$ cat src/rtl/ref_row_writer.sv
// ref_row_writer: streams search-area beats into 16 row banks, counting committed rows
// and holding back the first beat of a row until the reader has released a bank.
module ref_row_writer #(
    parameter int PIX_W     = 8,
    parameter int BEAT_PIX  = 8,
    parameter int ROW_BEATS = 8,
    parameter int NUM_BANKS = 16,
    localparam int DW       = BEAT_PIX * PIX_W,
    localparam int AW       = $clog2(ROW_BEATS)
) (
    input  logic          clk,
    input  logic          rst,
    input  logic          start,
    input  logic [6:0]    area_rows,
    input  logic          in_valid,
    output logic          in_ready,
    input  logic [DW-1:0] in_data,
    input  logic          rd_row_done,
    output logic          wr_en,
    output logic [3:0]    wrR_sel,
    output logic [AW-1:0] wr_addr,
    output logic [DW-1:0] wr_data,
    output logic [6:0]    row_count,
    output logic [4:0]    rows_avail,
    output logic          busy,
    output logic          area_done
);
    typedef enum logic [1:0] {IDLE, WRITE, DONE} state_t;
    state_t state, state_nx;
    logic [6:0] area_q;
    logic [AW-1:0] beat_idx;
    logic start_ok, accept, last, area_end;
    assign start_ok = state == IDLE && start && rows_avail == 5'd0;
    assign area_end = row_count == area_q;
    assign accept   = in_valid && in_ready;
    assign last     = accept && beat_idx == AW'(ROW_BEATS - 1);
    always_ff @(posedge clk)
        if (rst) state <= IDLE;
        else     state <= state_nx;
    always_comb begin
        state_nx = state;
        case (state)
            IDLE:    if (start_ok) state_nx = area_rows == 7'd0 ? DONE : WRITE;
            WRITE:   if (area_end) state_nx = DONE;
            default: state_nx = IDLE;
        endcase
    end
    // once the final row is committed, stop taking beats until the area closes
    always_comb begin
        busy      = state != IDLE;
        area_done = state == DONE;
        in_ready  = state == WRITE && !area_end && (beat_idx != '0 || rows_avail < 5'(NUM_BANKS));
    end
    always_ff @(posedge clk) begin
        if (rst) begin
            wr_en      <= 1'b0;
            wrR_sel    <= '0;
            wr_addr    <= '0;
            wr_data    <= '0;
            row_count  <= '0;
            rows_avail <= '0;
            beat_idx   <= '0;
            area_q     <= '0;
        end else begin
            wr_en <= accept;
            if (accept) begin
                wrR_sel  <= row_count[3:0];
                wr_addr  <= beat_idx;
                wr_data  <= in_data;
                beat_idx <= beat_idx + 1'b1;
            end
            if (start_ok) begin
                area_q    <= area_rows;
                row_count <= '0;
                beat_idx  <= '0;
            end else if (last) begin
                row_count <= row_count + 7'd1;
            end
            if (last && !rd_row_done) rows_avail <= rows_avail + 5'd1;
            else if (rd_row_done && !last && rows_avail != 5'd0) rows_avail <= rows_avail - 5'd1;
        end
    end
endmodule
$ cat config.mk
export PLATFORM = asap7
export DESIGN_NAME = ref_row_writer
export DESIGN_NICKNAME = d
export VERILOG_FILES = /design/src/rtl/ref_row_writer.sv
export SDC_FILE = /design/constraint.sdc
export NUM_CORES = 1
export LEC_CHECK = 0
export ABC_AREA = 1
export BUFFER_PORTS_ARGS = -buffer_cell BUFx2_ASAP7_75t_R
export CORE_UTILIZATION = 45
export CORNER = WC
export DETAILED_ROUTE_END_ITERATION = 16
export HOLD_SLACK_MARGIN = 3.0
export PLACE_DENSITY = 0.75
export REMOVE_ABC_BUFFERS = 1
export SETUP_SLACK_MARGIN = 40.0
export SLEW_MARGIN = 0
export SYNTH_ARGS = -nofsm -noshare
export SYNTH_HDL_FRONTEND = slang
export SYNTH_SLANG_ARGS = --single-unit
$ cat constraint.sdc
# times in ps, capacitances in fF
create_clock -name clk -period 519 [get_ports clk]
set_input_delay 25.95 -clock clk [delete_from_list [all_inputs] [get_ports clk]]
set_output_delay 25.95 -clock clk [all_outputs]
set_load 10 [all_outputs]
$ cat asap7_excerpts/config.mk
# Some lines of asap7/config.mk
# The design's config.mk overrides what is set with ?=.
export DONT_USE_CELLS          = *x1p*_ASAP7* *xp*_ASAP7*
export DONT_USE_CELLS          += SDF* ICG*
export MIN_ROUTING_LAYER       ?= M2
export MIN_CLK_ROUTING_LAYER   ?= M4
export MAX_ROUTING_LAYER       ?= M7
$ cat asap7_excerpts/tech.lef
# Some lines of asap7/lef/asap7_tech_1x_201209.lef
LAYER M2
  TYPE ROUTING ;
  DIRECTION HORIZONTAL ;
  WIDTH 0.018 ;
  PITCH 0.045 0.036 ;
END M2
LAYER M3
  TYPE ROUTING ;
  DIRECTION VERTICAL ;
  PITCH 0.036 ;
  WIDTH 0.018 ;
END M3
LAYER M4
  TYPE ROUTING ;
  DIRECTION HORIZONTAL ;
  PITCH 0.048 ;
  WIDTH 0.024 ;
END M4
LAYER M5
  TYPE ROUTING ;
  DIRECTION VERTICAL ;
  PITCH 0.048 ;
  WIDTH 0.024 ;
END M5
LAYER M6
  TYPE ROUTING ;
  DIRECTION HORIZONTAL ;
  PITCH 0.064 ;
  WIDTH 0.032 ;
END M6
LAYER M7
  TYPE ROUTING ;
  DIRECTION VERTICAL ;
  PITCH 0.064 ;
  WIDTH 0.032 ;
  TYPE ROUTING ;
  DIRECTION VERTICAL ;
END M7
# Some lines of asap7/lef/asap7sc7p5t_28_R_1x_220121a.lef
SITE asap7sc7p5t
  CLASS CORE ;
  SIZE 0.054 BY 0.270 ;
END asap7sc7p5t
$ cat asap7_excerpts/setRC.tcl
# Some lines of asap7/setRC.tcl
# Resistance in kohm and capacitance in fF, per um of wire. Final timing uses extracted values instead.
set_layer_rc -layer M2 -resistance 4.62311E-02 -capacitance 1.84542E-01
set_layer_rc -layer M3 -resistance 3.63251E-02 -capacitance 1.53955E-01
set_layer_rc -layer M4 -resistance 2.03083E-02 -capacitance 1.89434E-01
set_layer_rc -layer M5 -resistance 1.93005E-02 -capacitance 1.71593E-01
set_layer_rc -layer M6 -resistance 1.18619E-02 -capacitance 1.76146E-01
set_layer_rc -layer M7 -resistance 1.25311E-02 -capacitance 1.47030E-01
set_wire_rc -signal -resistance 3.23151E-02 -capacitance 1.73323E-01
set_wire_rc -clock -resistance 5.13971E-02 -capacitance 1.44549E-01
$ cat asap7_excerpts/cells.lib
/* Parts of the Liberty data used for synthesis and timing (excerpt, values as in the source). It
   holds, for a selection of cell families, the type with the most instances after synthesis of the
   first run. Some cells of the worst setup path after synthesis of the first run are included.
   Delay tables are given for some arcs of that path. Of an arc's conditions, only those that set
   its delay on the path are kept. Further tables are examples, with their first few index points
   only. All files have the units and conditions of the first. Everything else is left out. */
/* asap7/lib/NLDM/asap7sc7p5t_AO_RVT_SS_nldm_211120.lib.gz */
library (asap7sc7p5t_AO_RVT_SS_nldm_211120) {
  delay_model : table_lookup;
  capacitive_load_unit (1,ff);
  leakage_power_unit : "1pW";
  time_unit : "1ps";
  voltage_unit : "1V";
  input_threshold_pct_fall : 50;
  input_threshold_pct_rise : 50;
  nom_temperature : 100;
  nom_voltage : 0.63;
  output_threshold_pct_fall : 50;
  output_threshold_pct_rise : 50;
  slew_lower_threshold_pct_fall : 10;
  slew_lower_threshold_pct_rise : 10;
  slew_upper_threshold_pct_fall : 90;
  slew_upper_threshold_pct_rise : 90;
  operating_conditions (PVT_0P63V_100C) {
    process : 1;
    temperature : 100;
    voltage : 0.63;
  }
  lu_table_template (delay_template_7x7_x1) {
    variable_1 : input_net_transition;
    variable_2 : total_output_net_capacitance;
  }
  cell (AOI21x1_ASAP7_75t_R) {
    area : 0.11664;
    pin (Y) {
      direction : output;
      function : "(!A1 * !B) + (!A2 * !B)";
      timing () {
        related_pin : "B";
        timing_sense : negative_unate;
        timing_type : combinational;
        when : "(A1 * !A2)";
        cell_rise (delay_template_7x7_x1) {
          index_1 ("5, 10, 20, 40, 80, 160, 320");
          index_2 ("0.36, 0.72, 1.44, 2.88, 5.76, 11.52, 23.04");
          values ( \
            "12.7283, 15.146, 19.8562, 29.1023, 47.4111, 83.8864, 156.739", \
            "14.0341, 16.4854, 21.2389, 30.6509, 48.9096, 85.3163, 158.189", \
            "17.0664, 19.4792, 24.1901, 33.5064, 51.896, 88.2735, 161.183", \
            "21.4104, 24.5949, 30.3571, 39.7861, 58.305, 94.8436, 167.674", \
            "26.7855, 31.1011, 38.696, 51.1951, 71.2068, 107.711, 180.429", \
            "33.5176, 39.1619, 48.9716, 65.8487, 92.5095, 132.828, 206.324", \
            "41.4762, 48.7961, 61.6573, 83.9761, 119.51, 174.22, 258.916" \
          );
        }
      }
    }
    pin (A1) {
      direction : input;
      capacitance : 1.02945;
    }
    pin (A2) {
      direction : input;
      capacitance : 0.885352;
    }
    pin (B) {
      direction : input;
      capacitance : 1.06635;
    }
  }
}
/* asap7/lib/NLDM/asap7sc7p5t_INVBUF_RVT_SS_nldm_220122.lib.gz */
library (asap7sc7p5t_INVBUF_RVT_SS_nldm_211120) {
  cell (BUFx2_ASAP7_75t_R) {
    area : 0.0729;
    leakage_power () {
      value : 1885.9;
    }
    pin (Y) {
      direction : output;
      function : "A";
    }
    pin (A) {
      direction : input;
      capacitance : 0.5065;
    }
  }
  cell (INVx1_ASAP7_75t_R) {
    area : 0.04374;
    leakage_power () {
      value : 707.158;
    }
    pin (Y) {
      direction : output;
      function : "!A";
    }
    pin (A) {
      direction : input;
      capacitance : 0.578766;
    }
  }
}
/* asap7/lib/NLDM/asap7sc7p5t_OA_RVT_SS_nldm_211120.lib.gz */
library (asap7sc7p5t_OA_RVT_SS_nldm_211120) {
  power_lut_template (power_template_7x7_x1) {
    variable_1 : input_transition_time;
    variable_2 : total_output_net_capacitance;
  }
  cell (OA21x2_ASAP7_75t_R) {
    area : 0.10206;
    leakage_power () {
      value : 2495.68;
    }
    pin (Y) {
      direction : output;
      function : "(A1 * B) + (A2 * B)";
      internal_power () {
        related_pin : "B";
        when : "(!A1 * A2)";
        rise_power (power_template_7x7_x1) {
          index_1 ("5, 10");
          index_2 ("1.44, 2.88");
          values ( \
            "0.137654, 0.143701", \
            "0.135728, 0.141562" \
          );
        }
      }
    }
    pin (A1) {
      direction : input;
      capacitance : 0.513005;
    }
    pin (A2) {
      direction : input;
      capacitance : 0.542924;
    }
    pin (B) {
      direction : input;
      capacitance : 0.531608;
    }
  }
}
/* asap7/lib/NLDM/asap7sc7p5t_SEQ_RVT_SS_nldm_220123.lib */
library (asap7sc7p5t_SEQ_RVT_SS_nldm_220123) {
  power_lut_template (passive_power_template_7x1) {
    variable_1 : input_transition_time;
  }
  cell (DFFHQNx1_ASAP7_75t_R) {
    area : 0.2916;
    leakage_power () {
      value : 3148.24;
    }
    pin (QN) {
      direction : output;
      function : "IQN";
    }
    pin (CLK) {
      direction : input;
      capacitance : 0.446638;
      internal_power () {
        when : "(!D * !QN)";
        fall_power (passive_power_template_7x1) {
          index_1 ("5, 10, 20");
          values ( \
            "0.451302, 0.449199, 0.445102" \
          );
        }
      }
    }
    pin (D) {
      direction : input;
      capacitance : 0.524726;
    }
    ff (IQN,IQNN) {
      clocked_on : "CLK";
      next_state : "!D";
    }
  }
}
/* asap7/lib/NLDM/asap7sc7p5t_SIMPLE_RVT_SS_nldm_211120.lib.gz */
library (asap7sc7p5t_SIMPLE_RVT_SS_nldm_211120) {
  lu_table_template (delay_template_7x7_x1) {
    variable_1 : input_net_transition;
    variable_2 : total_output_net_capacitance;
  }
  cell (NAND2x1_ASAP7_75t_R) {
    area : 0.08748;
    leakage_power () {
      value : 1019.9;
    }
    pin (Y) {
      direction : output;
      function : "(!A) + (!B)";
    }
    pin (A) {
      direction : input;
      capacitance : 0.924899;
    }
    pin (B) {
      direction : input;
      capacitance : 0.924444;
    }
  }
  cell (NAND3x1_ASAP7_75t_R) {
    area : 0.16038;
    pin (Y) {
      direction : output;
      function : "(!A) + (!B) + (!C)";
      timing () {
        related_pin : "C";
        timing_sense : negative_unate;
        timing_type : combinational;
        cell_rise (delay_template_7x7_x1) {
          index_1 ("5, 10, 20, 40, 80, 160, 320");
          index_2 ("0.72, 1.44, 2.88, 5.76, 11.52, 23.04, 46.08");
          values ( \
            "20.6002, 25.4855, 35.0148, 53.7367, 90.8322, 164.727, 312.306", \
            "22.3286, 27.2082, 36.7622, 55.5866, 92.689, 166.535, 314.151", \
            "25.7117, 30.7018, 40.155, 58.9851, 96.0636, 169.894, 317.38", \
            "33.1053, 38.0944, 47.6489, 66.283, 103.368, 177.393, 324.697", \
            "45.269, 51.6593, 62.7538, 81.597, 118.848, 191.951, 339.475", \
            "62.1968, 71.0444, 86.0838, 110.443, 149.049, 222.959, 369.684", \
            "87.4786, 99.1038, 119.175, 151.965, 203.76, 284.816, 431.469" \
          );
        }
      }
    }
    pin (A) {
      direction : input;
      capacitance : 1.2053;
    }
    pin (B) {
      direction : input;
      capacitance : 1.17111;
    }
    pin (C) {
      direction : input;
      capacitance : 1.11928;
    }
  }
}
The excerpt's cells in the synthesized netlist of the first run:

Instances and area
* OA21x2: number 144, area of all instances 14.697 µm²
* INVx1: number 109, area of all instances 4.768 µm²
* DFFHQNx1: number 96, area of all instances 27.994 µm²
* BUFx2: number 34, area of all instances 2.479 µm²
* NAND2x1: number 25, area of all instances 2.187 µm²
* AOI21x1: number 11, area of all instances 1.283 µm²
* NAND3x1: number 4, area of all instances 0.642 µm²
* other types (26): number 89, area of all instances 10.366 µm²
* all cells: number 512, area of all instances 64.414 µm²

Slew, load and delay along the worst setup path after synthesis of the first run:

OpenSTA, ideal clock, no wires.

* path kind: reg-to-reg
* launch clock arrival: 0.0 ps

Arcs
* DFFHQNx1: arc CLK -> QN, edges rise -> fall, input transition 0.0 ps, fanout 3, load capacitance 2.67 fF, cell delay 86.6 ps, arrival at the output 86.6 ps
* INVx2: arc A -> Y, edges fall -> rise, input transition 52.8 ps, fanout 3, load capacitance 11.62 fF, cell delay 59.8 ps, arrival at the output 146.4 ps
* AND4x1: arc A -> Y, edges rise -> rise, input transition 89.3 ps, fanout 3, load capacitance 2.60 fF, cell delay 75.4 ps, arrival at the output 221.8 ps
* INVx1: arc A -> Y, edges rise -> fall, input transition 50.2 ps, fanout 1, load capacitance 1.07 fF, cell delay 22.5 ps, arrival at the output 244.4 ps
* NAND3x1: arc C -> Y, edges fall -> rise, input transition 23.3 ps, fanout 3, load capacitance 1.97 fF, cell delay 35.4 ps, arrival at the output 279.8 ps
* NOR2x1: arc B -> Y, edges rise -> fall, input transition 47.9 ps, fanout 4, load capacitance 3.55 fF, cell delay 39.8 ps, arrival at the output 319.6 ps
* NAND3x1: arc A -> Y, edges fall -> rise, input transition 47.5 ps, fanout 1, load capacitance 0.89 fF, cell delay 28.5 ps, arrival at the output 348.0 ps
* AOI21x1: arc A2 -> Y, edges rise -> fall, input transition 38.6 ps, fanout 3, load capacitance 3.24 fF, cell delay 30.9 ps, arrival at the output 379.0 ps
* FAx1: arc CI -> CON, edges fall -> rise, input transition 77.8 ps, fanout 2, load capacitance 1.47 fF, cell delay 59.8 ps, arrival at the output 438.8 ps
* OA21x2: arc A2 -> Y, edges rise -> rise, input transition 84.6 ps, fanout 2, load capacitance 1.76 fF, cell delay 52.6 ps, arrival at the output 491.3 ps
* OAI21x1: arc A2 -> Y, edges rise -> fall, input transition 23.4 ps, fanout 1, load capacitance 1.06 fF, cell delay 17.2 ps, arrival at the output 508.6 ps
* AOI21x1: arc B -> Y, edges fall -> rise, input transition 42.9 ps, fanout 1, load capacitance 0.52 fF, cell delay 23.3 ps, arrival at the output 531.9 ps

* arrival: 531.9 ps
* required time: 489.2 ps
* slack: -42.6 ps

==> metrics, run 1 <==
status finished clean; Worst slew margin 0.335; Fmax achieved 1.95 GHz; pwr dens 6950 nW/um2; Slew Limit Fails 0; Design Power 616 uW; I/O Pins 163; Routed WL 1500 um; clock tree buffer depth 2; Multi-input gate area 28.8 um2; Max Cap Violations 0; number of routed nets with antenna violations 0; Yosys cell types 33; Cells after Synth 512; H-tree levels 3; number of port buffers 162; Routability Congestion 0.575; DR WL M3 690 um; Synth top area share 0.435; die area 195 um2; Reg clk slew, reported paths 43 ps; HP Class in -> reg; leading area contributor after synthesis DFFHQNx1; Synth Area per Inst 0.126 um2; first-pass GRT wire length 2310 um; M4 wire length 200 um; r2r startpoint area_q[0]; drt pass-1 iters 4; fin area 88.5 um2; total grt overflow 0; Yosys warning total 1; RSZ-0062 raised after global routing true; count of final setup violators 0; hpwl dp 1010 um; # DRC 0; Mapped Area 64.4 um2; FILL cells 655; Final Util 0.624; WL per Instance 1.73 um; Initial DRC Count 113; Die Ht 14.0 um; sequential-to-total area share from yosys stat 0.435; register area 28.0 um2; Tmin final 513 ps; CP startpoint area_q[0]; Final #Nets 852; Area contributors post-synth DFFHQNx1, OA21x2, INVx1; GRT Overall Usage 0.0915; initial core utilization 0.454; setup TNS 0 ps; Vias 5,319; vias in the first global route 4,919; CP endpoint kind flip-flop; layout cell share with drive strength beyond 1 0.637; CTS tree done; M2 wire length 547 um; leakage 1.27 uW; CP max FO 3; num rows 44; clock root cell BUFx4; final hold viol count 0; arrival time worst endpoint 587 ps; Synth Register Bits 96; Area Growth Syn to Fin 37.4%; CP Launch Type flip-flop; Tcrit/Tclk final 0.988; min-delay src in_data[30]; CP required 594 ps; core region area 142 um2; skew final 6.87 ps; most common cell after layout, fill and taps aside BUFx2; worst-margin pin slew 213 ps; CP Class reg -> reg; CTS Buf Count 9; placed inst area 77.8 um2; peak supply drop 2.50 mV; clock sinks 96; most frequent cells in the layout BUFx2, OA21x2, INVx1, DFFHQNx1, NAND2x1; clock network latency to the later pin of the worst-skew pair 96 ps; Inserted Diodes 0; width of the die 14.0 um; routed vias/inst 6.13; pin count of the biggest net entering global routing 75
-- synthesized netlist by cell type --
library cell  instances
OA21x2              144
INVx1               109
DFFHQNx1             96
BUFx2                34
NAND2x1              25
NOR2x1               12
AOI21x1              11
XOR2x2               10
AND2x2                8
AND3x1                8
OA211x2               8
AO21x1                6
XNOR2x2               6
INVx2                 5
NAND3x1               4
AND4x1                3
NAND2x2               3
NOR3x1                3
NOR2x2                2
OAI21x1               2
AND3x2                1
AND5x1                1
BUFx4f                1
BUFx6f                1
FAx1                  1
MAJx2                 1
NAND3x2               1
OR2x2                 1
OR3x1                 1
OR4x1                 1
OR5x1                 1
XNOR2x1               1
XOR2x1                1
-- sequential cells by signal (all words and copies together) (netlist names) --
name	cells
beat_idx	3
wr_en	1
state	2
rows_avail	5
area_q	7
wr_data	64
row_count	7
wr_addr	3
wrR_sel	4
-- final cells by class --
class,count,area share
Inverter,114,0.0577
Timing Repair Buffer,288,0.245
Sequential cell,96,0.316
Clock inverter,2,0.00165
Tap cell,88,0.0290
Clock buffer,14,0.0247
Multi-Input combinational cell,266,0.325
-- logic make-up after synthesis --
group,synth area share
adder cells (fa/ha/maj),0.00521
AO/OA/AOI/OAI,0.274
buffers and inverters,0.121
flip-flops,0.435
XOR/XNOR,0.0453
AND/OR/NAND/NOR,0.120
-- path summary, 6_finish.rpt --
check                           slack (ps)       endpoint  cells past startpoint
worst max-delay path                     6  rows_avail[3]                     13
worst min-delay path                    10    wr_data[30]                      4
worst max register to register           6  rows_avail[3]                     13
worst min register to register          99     wr_addr[1]                      2
-- metrics by stage --
stage	cells	setup slack [ps]	hold WS [ps]
floorplan	476	-421	17.3
global route	868	-19.4	3.09
detailed placement	748	-1.37	75.0
global placement	748	1.44	75.7
finish	868	6.42	9.52
CTS	845	4.22	3.30
-- report_power, final --
| part | switching (uW) | internal (uW) | total (uW) |
|---|---|---|---|
| clock | 56.7 | 66.4 | 123 |
| sequential | 13.7 | 217 | 231 |
| combinational | 157 | 104 | 262 |
| total | 228 | 387 | 616 |
-- per-layer routing --
layer / vias up / part of all wire / global-route usage
M7: - / 0 / 0
M6: 0 / 0 / 0
M5: 0 / 0.043 / 0.0299
M4: 85 / 0.13 / 0.0396
M3: 352 / 0.46 / 0.173
M2: 2762 / 0.36 / 0.206
M1: 2120 / - / -
-- what timing repair did --
action | CTS | global route
setup endpoints to repair | 81 | 85
setup buffers | 13 | 6
resized for setup | 8 | 15
hold buffers | 68 | 17
hold endpoints to repair | 70 | 17
pin swaps | 16 | 15
-- worst max-delay path, cell delays in order (launching register included) --
cell and delay, ps:
DFFHQNx1 98, XNOR2x2 63, NAND2x1 20, NOR2x1 21, AOI21x1 27, NAND3x1 25
NOR2x1 32, AOI21x1 22, AOI21x1 35, FAx1 46, NAND2x1 25, OA21x2 37
OAI21x1 17, AOI21x1 21
Power figures use the tool's default switching activity.
==> run 2, diff against run 1 <==
- CORE_UTILIZATION: 45 -> 47
- CTS_CLUSTER_DIAMETER: default -> 50
- PLACE_DENSITY: 0.75 -> 0.78
==> run 2 against run 1 <==
  * Clock-buffer cell count increased by 1
  * Register-to-register slack got worse by 6 ps
  * Fmax is 1.1% lower
  * Non-clock buffer count is 13 higher
  * Total power is 6.9% higher
  * Via count is 1.5% higher
  * Combinational power rose by 12%
  * Sequential share of layout area is 1.2 points lower
  * Sequential power hardly changed
  * Global-route usage up 0.24 points
  * Routed wire length grew 4.5%
  * Final cell count increased by 1.3%
  * Largest cell class unchanged
  * Largest power group unchanged
==> metrics, run 2 (synthesis gave the netlist of run 1 again) <==
clock root cell BUFx4; status finished clean; placed cells 756; pin count of the biggest net entering global routing 82; CTS Buf Count 9; Place WS -7.24 ps; skew final 6.80 ps; reg-to-reg endpoint rows_avail[3]; Tmin final 518 ps; layout cell share with drive strength beyond 1 0.646; CP Class reg -> reg; Tcrit/Tclk final 0.999; Vias 5,400; clock sinks 96; CTS tree done; FILL cells 593; core region area 135 um2; number of port buffers 162; r2r startpoint row_count[4]; I/O Pins 163; max reg flops 64; fin cells 879; GRT Overall Usage 0.0939; num rows 43; setup TNS 0 ps; RSZ-0062 raised after global routing true; first-pass GRT wire length 2320 um; Reg2Reg Setup Slack 0.7 ps; HP Class in -> reg; pwr dens 7140 nW/um2; Max Cap Violations 0; total grt overflow 0; CP required 594 ps; worst setup slack after layout 0.661 ps; M2 wire length 615 um; Routed WL 1570 um; leakage 1.43 uW; drt pass-1 iters 4; Initial DRC Count 60; CP max FO 4; Final #Nets 865; Reg clk slew, reported paths 40 ps; largest reg by FF count wr_data; most common cell after layout, fill and taps aside BUFx2; H-tree levels 3; Final Util 0.680; final hold viol count 0; min-delay src area_rows[4]; CP endpoint kind flip-flop; arrival time worst endpoint 593 ps; Worst slew margin 0.0583; Slew Limit Fails 0; count of final setup violators 0; worst-margin pin slew 301 ps; M4 wire length 173 um; Routability Congestion 0.573; vias in the first global route 4,954; placed inst area 78.5 um2; DR WL M3 710 um; die area 188 um2; most frequent cells in the layout BUFx2, OA21x2, INVx1, DFFHQNx1, NAND2x1; hpwl dp 1000 um; clock network latency to the later pin of the worst-skew pair 96 ps; fin area 92.1 um2; R2R cell count 13; WL per Instance 1.79 um; Area Growth Syn to Fin 43.1%; Inserted Diodes 0; clock tree buffer depth 2; peak supply drop 3.10 mV; CP Launch Type flip-flop; Hold Path End area_q[4]; Fmax achieved 1.93 GHz; routed vias/inst 6.14; width of the die 13.7 um; Die Ht 13.7 um; Hold Crit Depth 4; initial core utilization 0.476; number of routed nets with antenna violations 0; biggest registers after layout wr_data: 64 flops, area_q: 7 flops, row_count: 7 flops; # DRC 0
run 2: timing repair:
action	CTS	global route
setup endpoints to repair	70	74
pin swaps	12	12
gates resized for setup	21	42
hold endpoints to repair	72	6
setup buffers	12	12
hold buffers	71	6
gates cloned	0	6
run 2: final cells by class:
cell class / count / area, um2 / share of cell area
Multi-Input combinational cell: 266 / 28.9 / 0.313
Timing Repair Buffer: 301 / 25.0 / 0.272
Tap cell: 86 / 2.51 / 0.0272
Inverter: 114 / 5.12 / 0.0555
Clock buffer: 15 / 2.58 / 0.0280
Clock inverter: 1 / 0.0729 / 0.000791
Sequential cell: 96 / 28.0 / 0.304
run 2: stage by stage:
| step | total power (uW) | hold WS [ps] |
|---|---|---|
| 4_1_cts | 638 | 3.23 |
| 3_5_place_dp | 493 | 74.8 |
| 3_3_place_gp | 491 | 74.4 |
| 6_report | 658 | 7.68 |
| 2_1_floorplan | 442 | 17.3 |
| 5_1_grt | 677 | 3.12 |
run 2: how the worst max path moves through the flow:
| stage | start | slack [ps] | cells after the start | end |
|---|---|---|---|---|
| final | row_count[4] | 0.7 | 13 | rows_avail[3] |
| after global routing | row_count[4] | -27 | 13 | rows_avail[3] |
| after CTS | row_count[4] | -4 | 13 | rows_avail[3] |
| after detailed placement | area_q[0] | -7 | 9 | beat_idx[0] |
| after global placement | row_count[3] | -0.8 | 9 | beat_idx[0] |
| after floorplan | rows_avail[4] | -421 | 11 | rows_avail[3] |
run 2: critical path, cell delays in order (launching register included):
cell      delay [ps]
DFFHQNx1         101
XNOR2x2           64
NAND2x1           19
NOR2x1            19
AOI21x1           26
NAND3x1           24
NOR2x1            38
AOI21x1           25
AOI21x1           34
FAx1              43
NAND2x1           30
OA21x2            38
OAI21x1           17
AOI21x1           20
run 2: routing by layer:
metal | vias up | share of wire | GRT usage
M7 | - | 0 | 0
M6 | 0 | 0 | 0
M5 | 0 | 0.045 | 0.0398
M4 | 85 | 0.11 | 0.0252
M3 | 412 | 0.45 | 0.173
M2 | 2757 | 0.39 | 0.223
M1 | 2146 | - | -
run 2: power by group:
group / switching, uW / internal [uW]
registers: 12.3 / 217
logic: 166 / 126
clock network: 56.4 / 79.6
total: 234 / 422
==> run 3, diff against run 2 <==
- ABC_AREA: 1 -> 0
==> run 3 against run 2 <==
  * The flow now finishes with violations (negative setup slack)
  * Critical path depth shrank 3
  * Synthesized cell count decreased by 7.2%
  * Clock skew grew 0.58 ps
  * Global-route usage grew 0.46 points
  * Fmax shrank 3.7%
  * Combinational power rose by 24%
  * Final cell count down 6.0%
  * Utilization decreased by 1.5 points
  * Largest power group unchanged
==> metrics, run 3 <==
fin area 86.4 um2; Tmin final 538 ps; Fmax achieved 1.86 GHz; worst-margin pin slew 175 ps; Die Ht 13.5 um; clock tree buffer depth 2; hpwl dp 1020 um; die area 183 um2; Final Util 0.666; Reg clk slew, reported paths 44 ps; Mapped Area 62.4 um2; Yosys cell types 35; Routability Congestion 0.564; max reg flops 64; DR WL M3 738 um; Max Cap Violations 0; biggest registers after layout wr_data: 64 flops, area_q: 7 flops, row_count: 7 flops; Synth Area per Inst 0.131 um2; width of the die 13.5 um; leading area contributor after synthesis DFFHQNx1; largest reg by FF count wr_data; num rows 42; Multi-input gate area 26.6 um2; M2 wire length 526 um; register area 28.0 um2; Inserted Diodes 0; # DRC 0; pwr dens 8660 nW/um2; Slew Limit Fails 0; drt pass-1 iters 3; I/O Pins 163; CP max FO 2; leakage 1.26 uW; Tcrit/Tclk final 1.04; number of port buffers 162; CTS tree done; Synth Register Bits 96; layout cell share with drive strength beyond 1 0.644; worst setup slack after layout -19.1 ps; CP Class reg -> reg; skew final 7.37 ps; setup TNS -19.1 ps; RSZ-0062 raised after global routing true; vias in the first global route 4,956; count of final setup violators 1; arrival time worst endpoint 615 ps; asr flop ratio synth 0; Vias 5,290; pin count of the biggest net entering global routing 49; routed vias/inst 6.40; failing checks negative setup slack; Initial DRC Count 63; clock sinks 96; most frequent cells in the layout BUFx2, OA21x2, DFFHQNx1, INVx1, AO21x1; total grt overflow 0; Area contributors post-synth DFFHQNx1, OA21x2, INVx1; Post-synth top cells OA21x2, DFFHQNx1, INVx1; number of routed nets with antenna violations 0; core region area 130 um2; CTS Buf Count 9; Final #Nets 814; Yosys warning total 1; GRT Overall Usage 0.0985; first-pass GRT wire length 2300 um; CP required 596 ps; placed inst area 75.0 um2; clock network latency to the later pin of the worst-skew pair 96 ps; Area Growth Syn to Fin 38.6%; M4 wire length 210 um; HP Class in -> reg; Synth top area share 0.449; initial core utilization 0.480; clock root cell BUFx4; sequential-to-total area share from yosys stat 0.449; most common cell after layout, fill and taps aside BUFx2; most numerous cell in the Yosys netlist OA21x2; Hold Slack 8.95 ps; H-tree levels 3; CP endpoint kind flip-flop; Cells after Synth 475; status finished with violations; final hold viol count 0; peak supply drop 3.40 mV; WL per Instance 1.87 um; Place WS -36.2 ps; Worst slew margin 0.452; CP Launch Type flip-flop; predominant post-synthesis flop cell DFFHQNx1; Routed WL 1550 um; FILL cells 630
run 3: cell types whose count changed after synthesis, moves of 6 or more:
cell | before | now
AO21x1 | 6 | 12
BUFx6f | 1 | 9
BUFx2 | 34 | 18
OA21x2 | 144 | 132
NAND2x1 | 25 | 11
BUFx5 | 0 | 7
INVx1 | 109 | 94
OR3x1 | 1 | 8
run 3: cell families after synthesis:
family / count (synthesis) / synth area share
AOI/OAI and AO/OA: 170 / 0.289
xor gates and xnor gates: 11 / 0.0285
adders and majority gates: 2 / 0.00538
buffers and inverters: 132 / 0.130
DFF: 96 / 0.449
and+or+nand+nor: 64 / 0.0989
run 3: path summary, 6_finish.rpt:
| kind | from | cells past startpoint | slack (ps) | endpoint |
|---|---|---|---|---|
| worst max-delay path | row_count[2] | 10 | -19 | rows_avail[3] |
| worst min register to register | wrR_sel[1] | 1 | 78 | wrR_sel[1] |
| worst max register to register | row_count[2] | 10 | -19 | rows_avail[3] |
| worst min-delay path | in_data[10] | 4 | 9 | wr_data[10] |
run 3: layout make-up:
class,count,area share
clock buffer,15,0.0282
timing repair buffer,287,0.263
inverter,94,0.0479
sequential,96,0.324
multi-input combinational,249,0.308
clock inverter,1,0.000844
tap,84,0.0283
run 3: timing repair:
action	CTS	global route
resized for setup	10	23
setup buffers	1	9
pin swaps	14	3
cloned	0	6
hold endpoints to repair	82	0
hold buffers	83	0
setup endpoints to repair	3	69
run 3: through the flow:
stage	cells	power, uW
2_1_floorplan	437	523
3_3_place_gp	711	588
4_1_cts	811	729
6_report	826	748
5_1_grt	826	768
3_5_place_dp	711	591
run 3: per-layer routing:
metal / global-route usage / up-vias / part of all wire
M7: 0 / - / 0
M3: 0.195 / 405 / 0.48
M1: - / 2062 / -
M6: 0 / 0 / 0
M4: 0.0349 / 93 / 0.14
M2: 0.212 / 2730 / 0.34
M5: 0.0404 / 0 / 0.047
run 3: worst max-delay path, stage by stage (launching register included):
cell      delay (ps)
DFFHQNx1          98
XOR2x1            45
OR4x1             61
OA21x2            42
AND4x1            32
MAJx2             47
FAx1              43
OR3x1             40
AO31x2            37
AND4x1            44
OR2x2             30
run 3: power breakdown:
group / switching (uW) / internal (uW)
clock network: 57.2 / 73.3
registers: 16.2 / 238
logic: 219 / 142
